<file path="config.mk">
export PLATFORM = ihp-sg13g2
export DESIGN_NAME = uart_rx_peer
export DESIGN_NICKNAME = d
export VERILOG_FILES = /design/src/rtl/uart_rx_peer.sv
export SDC_FILE = /design/constraint.sdc
export NUM_CORES = 1
export LEC_CHECK = 0
export ABC_AREA = 1
export BUFFER_PORTS_ARGS = -buffer_cell sg13g2_buf_4
export CORE_ASPECT_RATIO = 1.25
export CORE_MARGIN = 20
export CORE_UTILIZATION = 30
export CTS_CLUSTER_DIAMETER = 80
export CTS_CLUSTER_SIZE = 6
export DETAILED_ROUTE_END_ITERATION = 8
export SLEW_MARGIN = 0
export SYNTH_ARGS = -nofsm -noshare
export SYNTH_HDL_FRONTEND = slang
export SYNTH_SLANG_ARGS = --single-unit
</file>
<file path="constraint.sdc">
create_clock -name clk_i -period 2.5 [get_ports clk_i]
set_input_delay 0.375 -clock clk_i [delete_from_list [all_inputs] [get_ports clk_i]]
set_output_delay 0.375 -clock clk_i [all_outputs]
set_load 0.02 [all_outputs]
</file>
<file path="src/rtl/uart_rx_peer.sv">
// uart_rx_peer: 8N1 UART receiver with a small pop FIFO and sticky framing/overrun flags.
module uart_rx_peer #(
    parameter int FIFO_DEPTH  = 4,
    parameter int SYNC_STAGES = 2
) (
    input  logic                          clk_i,
    input  logic                          rst_i,
    input  logic [15:0]                   div_i,
    input  logic                          rx_i,
    output logic [7:0]                    data_o,
    output logic                          valid_o,
    input  logic                          ready_i,
    output logic [$clog2(FIFO_DEPTH):0]   count_o,
    output logic                          busy_o,
    output logic                          frame_err_o,
    output logic                          overrun_o,
    input  logic                          clr_err_i
);
    localparam int AW = $clog2(FIFO_DEPTH);
    localparam int CW = AW + 1;

    typedef enum logic [2:0] {IDLE, START, DATA, STOP, WAIT_HIGH} state_t;

    state_t                 state, state_n;
    logic [SYNC_STAGES-1:0] sync;
    logic                   rxs, prev_rxs, fall;
    logic [15:0]            cnt, div_q;
    logic [2:0]             bit_idx;
    logic [7:0]             shreg;
    logic                   mid, last, push, ferr_set, pop, accept;
    logic [7:0]             mem [FIFO_DEPTH];
    logic [AW-1:0]          wptr, rptr;

    assign rxs    = sync[SYNC_STAGES-1];
    assign fall   = prev_rxs & ~rxs;
    assign mid    = cnt == {1'b0, div_q[15:1]};
    assign last   = cnt == div_q - 16'd1;
    assign busy_o = state != IDLE;

    always_comb begin
        state_n  = state;
        push     = 1'b0;
        ferr_set = 1'b0;
        case (state)
            IDLE:      state_n = fall ? START : IDLE;
            START:     state_n = mid ? (rxs ? IDLE : DATA) : START;
            DATA:      state_n = (last && bit_idx == 3'd7) ? STOP : DATA;
            STOP: begin
                state_n  = last ? (rxs ? IDLE : WAIT_HIGH) : STOP;
                push     = last & rxs;
                ferr_set = last & ~rxs;
            end
            WAIT_HIGH: state_n = rxs ? IDLE : WAIT_HIGH;
            default:   state_n = IDLE;
        endcase
    end

    always_ff @(posedge clk_i) begin
        if (rst_i) begin
            sync     <= '1;
            prev_rxs <= 1'b1;
            state    <= IDLE;
            cnt      <= '0;
            div_q    <= 16'd4;
            bit_idx  <= '0;
            shreg    <= '0;
        end else begin
            sync     <= {sync[SYNC_STAGES-2:0], rx_i};
            prev_rxs <= rxs;
            state    <= state_n;
            if (state == IDLE) begin
                cnt <= '0;
                if (fall)
                    div_q <= (div_i < 16'd4) ? 16'd4 : div_i;
            end else begin
                // every sample point restarts the bit timer
                cnt <= ((state == START && mid) || ((state == DATA || state == STOP) && last)) ? 16'd0 : cnt + 16'd1;
            end
            if (state == START && mid)
                bit_idx <= '0;
            if (state == DATA && last) begin
                shreg[bit_idx] <= rxs;
                bit_idx        <= bit_idx + 3'd1;
            end
        end
    end

    assign valid_o = count_o != '0;
    assign pop     = valid_o & ready_i;
    assign accept  = push & ((count_o != CW'(FIFO_DEPTH)) | pop);
    assign data_o  = mem[rptr];

    always_ff @(posedge clk_i) begin
        if (rst_i) begin
            for (int i = 0; i < FIFO_DEPTH; i++)
                mem[i] <= '0;
            wptr        <= '0;
            rptr        <= '0;
            count_o     <= '0;
            frame_err_o <= 1'b0;
            overrun_o   <= 1'b0;
        end else begin
            if (accept) begin
                mem[wptr] <= shreg;
                wptr      <= wptr + AW'(1);
            end
            if (pop)
                rptr <= rptr + AW'(1);
            count_o <= count_o + CW'(accept) - CW'(pop);
            if (ferr_set)
                frame_err_o <= 1'b1;
            else if (clr_err_i)
                frame_err_o <= 1'b0;
            if (push && !accept)
                overrun_o <= 1'b1;
            else if (clr_err_i)
                overrun_o <= 1'b0;
        end
    end
endmodule

</file>
# Word level (Yosys, flattened, before mapping)
# Memory sizes are Yosys's and may differ from the RTL's. A register that Yosys moved wholly into a read port is not among the register bits.
# Cells that the tools add are included.
op_classes:
  addsub: 7
  multipliers: 0
  div_mod_pow: 0
  order_cmp: 3
  eq_ne: 8
  n_shift: 0
  muxes: 28
  bitwise: 7
  n_reduce_logical: 18
ops:
  columns: ["op", "count"]
  rows:
  - ["adder 16 x 1 -> 16 bit (second input constant)", 1]
  - ["equality test 16 x 15 -> 1 bit", 1]
  - ["equality test 16 bit", 1]
  - ["less-than comparator 16 x 3 -> 1 bit (second input constant)", 1]
  - ["two-way mux 16 bit", 1]
  - ["subtractor 16 x 1 -> 16 bit (second input constant)", 1]
  - ["one-hot mux 3 bit (5 select lines)", 1]
  - ["two-way mux 1 bit", 14]
  - ["two-way mux 3 bit", 4]
  - ["two-way mux 2 bit", 5]
  - ["bitwise mux 8 bit", 1]
  - ["two-way mux 8 bit", 1]
  - ["OR reduction 8 bit", 1]
  - ["equality test 3 x 2 -> 1 bit (second input constant)", 2]
  - ["equality test 3 bit (second input constant)", 2]
  - ["logical AND 1 bit", 6]
  - ["nonzero test 2 bit", 3]
  - ["nonzero test 3 bit", 2]
  - ["bitwise AND 1 bit", 5]
  - ["adder 2 x 1 -> 2 bit (second input constant)", 2]
  - ["less-than comparator 3 x 4 -> 1 bit (second input constant)", 1]
  - ["adder 3 x 1 -> 3 bit", 1]
  - ["adder 3 x 1 -> 3 bit (second input constant)", 1]
  - ["demux 1 bit (select 3 bit)", 1]
  - ["other kinds (11)", 12]
totals:
  register_bits: 58
  latch_bits: 0
  mem_bits_rw: 32
  mem_bits_ro: 0
  input_bits: 21
  output_inout_bits: 15
  elab_cells: 84
  n_memories: 1
memory_table:
  columns: ["memory", "depth", "width", "read_ports", "rd_ports_with_merged_regs", "write_ports", "line_no", "rtl"]
  rows:
  - ["mem", 4, 8, 1, 1, 4, "31", "logic [7:0] mem [FIFO_DEPTH];"]

# Logic depth before layout (Yosys ltp)
# Gate-level depths: netlist (run 1).
depth:
  ltp_word: 10
  mapped_depth: 25
  ltp_nobuf: 25

# Worst setup path before layout (run 1)
# No wires, ideal clock.
synth_timing:
  path_type: "reg-to-reg"
  from: "register div_q[1]"
  to: "memory mem[1][0]"
  setup_ns: 0.129
  arrival_ns: 2.053
  required_ns: 2.371
  slack_ns: 0.318
  path_stages_with_launch: 16
  synth_period_minus_slack_ns: 2.182
  cell_sequence: "dfrbpq_1 -> nor2_2 -> nand4_1 -> nor3_2 -> nand4_1 -> nor3_2 -> nand3_1 -> nor2_2 -> nand2_1 -> nand2_1 -> nand3_1 -> nor2_2 -> nand3_1 -> nor3_2 -> nand2_2 -> o21ai_1"
synth_lines:
  columns: ["element", "line_no", "rtl"]
  rows:
  - ["start, declared", "27", "logic [15:0] cnt, div_q;"]
  - ["start signal, assigned", "74", "div_q <= (div_i < 16'd4) ? 16'd4 : div_i;"]
  - ["end, declared", "31", null]

==> reports/metrics.csv, run 1 <==
stage,metric,value,unit
status,outcome,"complete, but fails checks",
status,violations,max-fanout violations,
sta,timing.final.crit_share,95.75,%
critical_path,cp-start-kind,register,
placed_design,place_area,10120,µm²
clocking,clk_latency,300,ps
sta,slew_headroom,84.85,%
synth,synth_cell_type_count,26,
sta,max_freq,417.8,MHz
sta,finalClockSkew,5.811,ps
die,die_height,232.5,µm
power,power_frac_comb,9.9,%
cells_and_area,multi_input_area,3856,µm²
power,ir_worst_vdd,3552,µV
clocking,cts_buffers,17,
critical_path,cp-end-kind,register,
critical_path,max_stage_delay,230,ps
sta,tns,0,ps
die,initial_core_util,30.62,%
clocking,hold_buffers,0,
critical_path,slowest_stage,nand4_1,
clocking,ctsLongestPathBuffers,2,
die,tap_cells,0,
routing,first_pass_iters,5,
cells_and_area,fin_nets,801,
grt,grt_use_total,4.715,%
die,core,29030,µm²
grt,antenna_found_initial,0,
power,sequentialPowerShare,53.7,%
critical_path,crit_path_cell_trace,"nor2_2, nand4_1, nor3_2, nand4_1, nor3_2, nand3_1, nor2_2, nand2_1, nand2_1, nand3_1, nor2_2, nand3_1, nor2_2, nand4_1, buf_4, buf_8, o21ai_1",
sta,whs,229.8,ps
routing,antenna_left,0,
synth,synth_ff_type,dfrbpq_1,
critical_path,arrival,2560,ps
power,switching_share,18.10,%
synth,ys_warn_count,1,
synth,synthCells,601,
synth,synth_top_area_share,50.70,%
sta,max_slew.worst_pin.slew,380.0,ps
sta,drv_slew,0,
routing,viasPerCell,5.398,
sta,finalHoldViolCount,0,
power,p_clk_share,36.3,%
cells_and_area,final_cells,782,
clocking,cts_tree,built,
min_path,holdCritPathClass,in2reg,
sta,drv_fanout,1,
synth,syn_avg_cell_area,14.79,µm²
grt,grt-ovfl-total,0,
routing,post_drt_wl_per_cell,19.80,µm
synth,synth_top_cells_by_area,"dfrbpq_1 (51%), nand2_1 (7.9%), o21ai_1 (6.1%), a21oi_1 (5.0%), nand3_1 (4.8%)",
power,p_per_area,346.8,nW/µm²
synth,synth-seq-cells,92,
routing,routed_wl,15480,µm
sta,setup_viol,0,
clocking,clk_pin_slew,30,ps
cells_and_area,num_antenna_cells,0,
clocking,cts_sinks,92,
synth,post-synth-top-count-cell,nand2_1,
routing,route.detailed.drc,0,
die,die_w,194.0,µm
placed_design,dp_cells,736,
cells_and_area,syn_to_final_growth,25.84,%
cells_and_area,nFillCells,1879,
clocking,ctsRootBufferMaster,buf_8,
critical_path,cp_common_cell,nor2_2,
critical_path,required,2670,ps
grt,grt_pass1_vias,4012,
synth,synth_common_cells,"nand2_1 (97), dfrbpq_1 (92), inv_1 (62), o21ai_1 (60), a21oi_1 (49)",
critical_path,crit_type,reg2reg,
flow_run,max-cap-violations,0,
routing,num_vias,4221,
power,p_sw,702.1,µW
die,rows,50,
critical_path,cp_num_buf_inv,2,
sta,final.min_clock_period,2394,ps
grt,grt_pass1_wl,24390,µm
synth,yosysSeqAreaShare,50.70,%
grt,grt_max_degree,17,
die,dieArea,45090,µm²
placed_design,place_congestion,0.5220,
power,leakagePower,1.160,µW
cells_and_area,layout-drive-gt1-share,11.76,%
critical_path,r2r_slack,110,ps
placed_design,io_buffers,35,
sta,rsz0062_at_grt,true,
synth,yosys.area.top_type,dfrbpq_1,
placed_design,dpl.hpwl,12150,µm
synth,syn-cell-area,8891,µm²
critical_path,crit_family,simple AND/OR/NAND/NOR gates,
critical_path,crit_fanout,5,
die,pin_count,36,
power,p_int,3177,µW
cells_and_area,seqCellArea,4509,µm²
clocking,ctsHtreeMaxLevel,4,
cells_and_area,final_area,11190,µm²
routing,initialDrtViolationCount,190,
cells_and_area,fin_util,38.54,%
==> path summary, 6_finish.rpt <==
path	startpoint	endpoint	depth (start not counted)
min reg2reg	sync[0]	sync[1]	1
min	rx_i	sync[0]	2
max	div_q[0]	mem[2][7]	17
max reg2reg	div_q[0]	mem[2][7]	17
==> layout make-up <==
type,instances,share of cell area (%)
flip-flops and latches,92,40.30
multi-input cells,420,34.46
repair buffers,94,9.277
clock buffers,17,6.698
tie cells,92,5.968
inverters,63,3.098
clock inverters,4,0.1946
==> flip-flops by register name, indices dropped and copies added, names as in the netlist, named ones only <==
name,count
bit_idx,3
cnt,16
count_o,3
div_q,16
frame_err_o,1
mem,32
overrun_o,1
prev_rxs,1
rptr,2
shreg,8
state,3
sync,2
wptr,2
==> cell usage in the layout, fill, tap and decap left out, types with 11 or more instances in the layout <==
master	count
inv_1	65
nand4_1	12
a21oi_1	48
nand2_2	14
dfrbpq_1	91
tiehi	92
buf_4	37
nor3_1	28
xnor2_1	20
nor2_1	45
buf_1	49
a22oi_1	11
buf_16	16
nand2_1	94
nand3_1	47
o21ai_1	60
==> logic make-up (layout without fill, tap and decap cells) <==
| kind of cell | Yosys count | in the layout | share of synthesized area [%] |
|---|---|---|---|
| DFF | 92 | 92 | 50.70 |
| xor gates and xnor gates | 26 | 26 | 4.245 |
| buffers and inverters | 88 | 178 | 6.102 |
| and+or+nand+nor | 271 | 271 | 25.92 |
| other | 1 | 92 | 0.08164 |
| AOI/OAI and AO/OA | 123 | 123 | 12.96 |
==> power groups by stage <==
| stage | Combinational [µW] | Sequential (µW) | Clock (µW) |
|---|---|---|---|
| floorplan | 235 | 2100 | 0 |
| global placement | 374 | 2100 | 0 |
| detailed placement | 377 | 2100 | 0 |
| CTS | 379 | 2080 | 1440 |
| global route | 433 | 2090 | 1500 |
| finish | 386 | 2080 | 1410 |
==> what timing repair did <==
| action | in CTS | in global routing |
|---|---|---|
| setup buffers | 0 | 26 |
| gates resized for setup | 0 | 21 |
| setup endpoints to repair | 0 | 43 |
==> layer usage <==
| metal | vias to the layer above | global-route usage, % | routed length, µm |
|---|---|---|---|
| Metal3 | 96 | 7.217 | 6367 |
| Metal5 | - | 0 | 0 |
| Metal1 | 2339 | - | - |
| Metal2 | 1786 | 12.10 | 8594 |
| Metal4 | 0 | 0 | 521 |
==> through the flow <==
stage / total power, µW / setup WS (ps)
3_3_place_gp: 2476 / 147.0
4_1_cts: 3908 / 74.59
6_report: 3880 / 106.4
2_1_floorplan: 2338 / 318.1
3_5_place_dp: 2480 / 90.19
5_1_grt: 4022 / -119.7
(Power assumes the default switching activity.)
==> run 2: changes to the inputs <==
==> constraint.sdc (replaced) <==
create_clock -name clk_i -period 2.5 [get_ports clk_i]
set_input_delay 0 -clock clk_i [delete_from_list [all_inputs] [get_ports clk_i]]
set_output_delay 0 -clock clk_i [all_outputs]
set_load 0.02 [all_outputs]
==> run 2 against run 1 <==
Against the previous run: fmax shrank 1.2%; critical path type unchanged; register-to-register slack worse by 30 ps; global-route usage barely moved; the run still ends with max-fanout violations unresolved; largest power group unchanged; cell count is 2.7% higher; utilization grew 1.2 points; critical path depth is the same.
==> reports/metrics.csv, run 2 (synthesis results as in run 1) <==
stage,metric,value,unit,change
critical_path,crit_fanout,5,,unchanged
clocking,clk_pin_slew,30,ps,about the same
critical_path,arrival,2600,ps,was 2560 ps
power,fin_total_pwr,3897,µW,was 3880 µW
routing,route.detailed.drc,0,,unchanged
status,violations,max-fanout violations,,unchanged
cells_and_area,seqCellArea,4512,µm²,was 4509 µm²
sta,max_freq,412.8,MHz,was 417.8 MHz
critical_path,crit_type,reg2reg,,unchanged
cells_and_area,reg_top3,"mem: 32 flops, cnt: 16 flops, div_q: 16 flops",,unchanged
placed_design,place_area,10110,µm²,was 10120 µm²
routing,routed_wl,15700,µm,was 15480 µm
die,core,29030,µm²,unchanged
grt,grt_use_total,4.700,%,was 4.715%
clocking,ctsLongestPathBuffers,2,,unchanged
power,ir_worst_vdd,2593,µV,was 3552 µV
flow_run,max-cap-violations,0,,unchanged
cells_and_area,final_area,11550,µm²,was 11190 µm²
die,tap_cells,0,,unchanged
cells_and_area,num_antenna_cells,0,,unchanged
cells_and_area,nFillCells,1861,,was 1879
sta,setup_viol,0,,unchanged
clocking,cts_tree,built,,unchanged
grt,grt_max_degree,17,,unchanged
routing,initialDrtViolationCount,139,,was 190
cells_and_area,syn_to_final_growth,29.92,%,was 25.84%
routing,antenna_left,0,,unchanged
sta,drv_slew,0,,unchanged
placed_design,place_congestion,0.5215,,was 0.5220
cells_and_area,largest-register,mem,,unchanged
die,die_height,232.5,µm,unchanged
routing,num_vias,4265,,was 4221
cells_and_area,layout-drive-gt1-share,13.33,%,was 11.76%
cells_and_area,fin_nets,822,,was 801
grt,antenna_found_initial,0,,unchanged
sta,whs,19.87,ps,was 229.8 ps
critical_path,cp-end-kind,register,,unchanged
cells_and_area,fin_util,39.79,%,was 38.54%
grt,grt_pass1_wl,24360,µm,was 24390 µm
routing,wl_metal3,6342,µm,was 6367 µm
sta,final.min_clock_period,2423,ps,was 2394 ps
placed_design,dpl.hpwl,12080,µm,was 12150 µm
sta,timing.final.crit_share,96.91,%,was 95.75%
clocking,ctsHtreeMaxLevel,4,,unchanged
sta,drv_fanout,1,,unchanged
die,initial_core_util,30.62,%,unchanged
clocking,ctsRootBufferMaster,buf_8,,unchanged
cells_and_area,final_common_cell,tiehi,,was nand2_1
clocking,cts_sinks,92,,unchanged
routing,wl_metal2,8990,µm,was 8594 µm
sta,finalHoldViolCount,0,,unchanged
cells_and_area,largest_reg_flops,32,,unchanged
power,leakagePower,1.144,µW,was 1.160 µW
routing,wl_metal4,354,µm,was 521 µm
clocking,cts_buffers,17,,unchanged
die,dieArea,45090,µm²,unchanged
grt,grt-ovfl-total,0,,unchanged
die,rows,50,,unchanged
placed_design,io_buffers,35,,unchanged
cells_and_area,multi_input_area,3908,µm²,was 3856 µm²
status,outcome,"complete, but fails checks",,unchanged
critical_path,cp-start-kind,register,,unchanged
clocking,clk_latency,300,ps,about the same
die,die_w,194.0,µm,unchanged
min_path,holdCritPathClass,in2reg,,unchanged
sta,slew_headroom,82.49,%,was 84.85%
routing,post_drt_wl_per_cell,19.55,µm,was 19.80 µm
sta,max_slew.worst_pin.slew,438.9,ps,was 380.0 ps
cells_and_area,layout_common_cells,"tiehi (92), nand2_1 (91), dfrbpq_1 (89), inv_1 (64), o21ai_1 (60)",,"was nand2_1 (94), tiehi (92), dfrbpq_1 (91), inv_1 (65), o21ai_1 (60)"
sta,rsz0062_at_grt,true,,unchanged
sta,finalClockSkew,9.291,ps,was 5.811 ps
routing,viasPerCell,5.311,,was 5.398
routing,first_pass_iters,7,,was 5
power,p_per_area,337.4,nW/µm²,was 346.8 nW/µm²
critical_path,required,2670,ps,about the same
routing,top_layer,Metal5,,was Metal4
grt,grt_pass1_vias,4086,,was 4012
die,pin_count,36,,unchanged
run 2: per-layer routing:
layer / global-route usage [%] / vias up
Metal3: 7.201 / 74
Metal2: 12.05 / 1794
Metal4: 0 / 4
Metal1: - / 2393
Metal5: 0 / -
run 2: worst max-delay path, stage by stage, from the launching register on:
cell and delay, ps:
dfrbpq_2 180, nor2_2 70, nand4_1 190, nor3_2 170, nand4_1 210, nor3_2 150
nand3_1 180, nor2_2 90, nand2_2 50, nand2_2 30, nand3_1 140, nor3_2 170
nand3_1 160, nor2_2 130, a21oi_2 140, buf_1 100, buf_1 70, o21ai_1 70
run 2: what timing repair did:
| item | CTS | global route |
|---|---|---|
| setup buffers | 0 | 31 |
| setup endpoints to repair | 0 | 41 |
| resized for setup | 0 | 35 |
| hold buffers | 18 | 0 |
| endpoints found under the hold margin | 22 | 0 |
run 2: power by group:
part	switching [µW]	internal (µW)	total (µW)
combinational	230	174	404
clock	445	962	1410
sequential	29.3	2060	2080
run 2: metrics by stage:
step           setup slack (ps)  setup TNS, ps  instances
5_1_grt                  -114.8          -2233        803
6_report                  77.31              0        803
3_3_place_gp              119.0              0        734
3_5_place_dp              80.13              0        734
2_1_floorplan             318.1              0        692
4_1_cts                   68.21              0        773
run 2: worst paths after layout:
path | to | slack [ps] | cells past startpoint | startpoint
max | mem[3][4] | 80 | 17 | div_q[1]
min reg2reg | sync[1] | 260 | 1 | sync[0]
min | div_q[2] | 20 | 4 | div_i[2]
max reg2reg | mem[3][4] | 80 | 17 | div_q[1]
run 2: cell type report:
type,instances,share of cell area [%]
Timing Repair Buffer,115,11.62
Clock inverter,4,0.1885
Sequential cell,92,39.07
Tie cell,92,5.781
Inverter,63,3.016
Clock buffer,17,6.488
Multi-Input combinational cell,420,33.84
==> run 3: changes to the inputs <==
--- a/config.mk
+++ b/config.mk
@@ -7,7 +7,7 @@
 export LEC_CHECK = 0
 export ABC_AREA = 1
 export BUFFER_PORTS_ARGS = -buffer_cell sg13g2_buf_4
-export CORE_ASPECT_RATIO = 1.25
+export CORE_ASPECT_RATIO = 0.6
 export CORE_MARGIN = 20
 export CORE_UTILIZATION = 30
 export CTS_CLUSTER_DIAMETER = 80
@@ -17,3 +17,4 @@
 export SYNTH_ARGS = -nofsm -noshare
 export SYNTH_HDL_FRONTEND = slang
 export SYNTH_SLANG_ARGS = --single-unit
+export TNS_END_PERCENT = 5
==> run 3 against run 2 <==
Against the previous run: largest cell class unchanged; critical endpoint is now mem[1][7]; worst setup slack improved by 18 ps; the flow still finishes with violations (max-fanout violations); flip-flop and latch count did not move; die area increased by 0.81%; cell area down 0.88%; sequential power about the same; wire length increased by 4.5%; total power up 0.24%.
==> reports/metrics.csv, run 3 (synthesis results as in run 1) <==
stage,metric,value,unit,change
routing,route.detailed.drc,0,,unchanged
grt,grt-ovfl-total,0,,unchanged
die,core,28500,µm²,was 29030 µm²
critical_path,required,2660,ps,was 2670 ps
cells_and_area,reg_top3,"mem: 32 flops, cnt: 16 flops, div_q: 16 flops",,unchanged
cells_and_area,num_antenna_cells,0,,unchanged
cells_and_area,fin_nets,818,,was 822
clocking,ctsLongestPathBuffers,2,,unchanged
routing,antenna_left,0,,unchanged
die,pin_count,36,,unchanged
critical_path,crit_start,div_q[0],,was div_q[1]
sta,rsz0062_at_grt,true,,unchanged
critical_path,arrival,2560,ps,was 2600 ps
critical_path,cp-start-kind,register,,unchanged
cells_and_area,final_cells,799,,was 803
cells_and_area,nFillCells,1778,,was 1861
sta,finalHoldViolCount,0,,unchanged
critical_path,cp-end-kind,register,,unchanged
placed_design,dpl.hpwl,12920,µm,was 12080 µm
placed_design,place_congestion,0.4678,,was 0.5215
cells_and_area,largest_reg_flops,32,,unchanged
sta,drv_slew,0,,unchanged
power,p_sw,715.3,µW,was 704.3 µW
sta,tns,0,ps,unchanged
power,fin_total_pwr,3906,µW,was 3897 µW
routing,viasPerCell,5.357,,was 5.311
status,outcome,"complete, but fails checks",,unchanged
sta,drv_fanout,1,,unchanged
clocking,clk_pin_slew,30,ps,about the same
sta,setup_viol,0,,unchanged
grt,antenna_found_initial,0,,unchanged
critical_path,crit_type,reg2reg,,unchanged
die,die_w,262.2,µm,was 194.0 µm
cells_and_area,final_common_cell,nand2_1,,was tiehi
status,violations,max-fanout violations,,unchanged
cells_and_area,layout_common_cells,"nand2_1 (93), tiehi (92), dfrbpq_1 (90), inv_1 (66), o21ai_1 (60)",,"was tiehi (92), nand2_1 (91), dfrbpq_1 (89), inv_1 (64), o21ai_1 (60)"
critical_path,crit_fanout,8,,was 5
clocking,cts_tree,built,,unchanged
sta,timing.final.crit_share,96.18,%,was 96.91%
clocking,cts_sinks,92,,unchanged
clocking,cts_buffers,17,,unchanged
power,switching_share,18.31,%,was 18.07%
critical_path,r2r_start,div_q[0],,was div_q[1]
power,p_int,3190,µW,was 3191 µW
routing,routed_wl,16400,µm,was 15700 µm
placed_design,io_buffers,35,,unchanged
sta,setup_slack,95.40,ps,was 77.31 ps
placed_design,pre_cts_ws,67.48,ps,was 80.13 ps
grt,grt_use_total,4.919,%,was 4.700%
power,leakagePower,1.123,µW,was 1.144 µW
routing,first_pass_iters,5,,was 7
power,ir_worst_vdd,3347,µV,was 2593 µV
cells_and_area,syn_to_final_growth,28.78,%,was 29.92%
die,dieArea,45460,µm²,was 45090 µm²
grt,grt_max_degree,17,,unchanged
power,sequentialPowerShare,53.4,%,was 53.5%
grt,grt_pass1_wl,26500,µm,was 24360 µm
min_path,holdCritPathClass,in2reg,,unchanged
sta,finalClockSkew,5.431,ps,was 9.291 ps
power,p_clk_share,36.1,%,about the same
die,initial_core_util,31.19,%,was 30.62%
placed_design,dp_cells,738,,was 734
sta,slew_headroom,86.99,%,was 82.49%
sta,final.min_clock_period,2405,ps,was 2423 ps
die,tap_cells,0,,unchanged
sta,max_slew.worst_pin.slew,326.2,ps,was 438.9 ps
power,power_frac_comb,10.5,%,was 10.4%
clocking,ctsRootBufferMaster,buf_8,,unchanged
sta,max_freq,415.9,MHz,was 412.8 MHz
routing,num_vias,4280,,was 4265
sta,whs,27.33,ps,was 19.87 ps
clocking,clk_latency,290,ps,was 300 ps
power,p_per_area,341.2,nW/µm²,was 337.4 nW/µm²
min_path,min-delay-start,div_i[2],,unchanged
die,die_height,173.3,µm,was 232.5 µm
routing,post_drt_wl_per_cell,20.52,µm,was 19.55 µm
routing,initialDrtViolationCount,132,,was 139
clocking,ctsHtreeMaxLevel,4,,unchanged
cells_and_area,largest-register,mem,,unchanged
flow_run,max-cap-violations,0,,unchanged
die,rows,34,,was 50
cells_and_area,layout-drive-gt1-share,12.52,%,was 13.33%
grt,grt_pass1_vias,4511,,was 4086
run 3: per-stage QoR:
step,utilization (%),cell area (µm²)
5_1_grt,40.17,11450
4_1_cts,39.32,11210
6_report,40.17,11450
3_5_place_dp,35.58,10140
3_3_place_gp,35.58,10140
2_1_floorplan,-,9551
run 3: worst max-delay path, cell delays in order, from the launching register on:
cell and delay (ps):
dfrbpq_2 190, nor2_2 90, nand4_1 120, buf_2 110, nor3_2 140, nand4_1 140
buf_2 110, nor3_2 100, nand3_1 160, nor2_2 70, nand2_1 50, nand2_1 40
nand3_1 150, nor2_2 130, nand3_1 130, buf_2 130, nor3_2 100, buf_8 120
nand2_2 70, o21ai_1 110
run 3: final cells by class:
class	count	area, µm²	share of cell area, %
Timing Repair Buffer	111	1290	11.27
Multi-Input combinational cell	420	3865	33.76
Clock buffer	17	749.3	6.545
Tie cell	92	667.7	5.832
Sequential cell	92	4511	39.40
Clock inverter	4	21.77	0.1902
Inverter	63	344.7	3.011
run 3: power groups by stage:
| stage | clock [µW] | combinational [µW] | sequential (µW) |
|---|---|---|---|
| final | 1410 | 410 | 2090 |
| after global routing | 1490 | 457 | 2090 |
| after CTS | 1430 | 401 | 2090 |
| after detailed placement | 0 | 381 | 2110 |
| after global placement | 0 | 378 | 2110 |
| after floorplan | 0 | 235 | 2100 |
run 3: worst paths after layout:
kind / to / slack (ps) / cells past startpoint
worst max register to register: mem[1][7] / 100 / 19
worst max-delay path: mem[1][7] / 100 / 19
worst min register to register: sync[1] / 260 / 1
worst min-delay path: div_q[2] / 30 / 4
run 3: timing repair:
item                                   in CTS  in global routing
setup buffers                               0                 22
endpoints found under the hold margin      23                  0
setup endpoints to repair                   0                 62
gates resized for setup                     0                 17
hold buffers                               18                  0
run 3: routing by layer:
metal / share of wire, % / routed length [µm] / up-vias / global-route usage [%]
Metal5: 0 / 0 / - / 0
Metal4: 0.98 / 160 / 0 / 0
Metal3: 51 / 8407 / 38 / 9.473
Metal2: 48 / 7829 / 1864 / 10.23
Metal1: - / - / 2378 / -
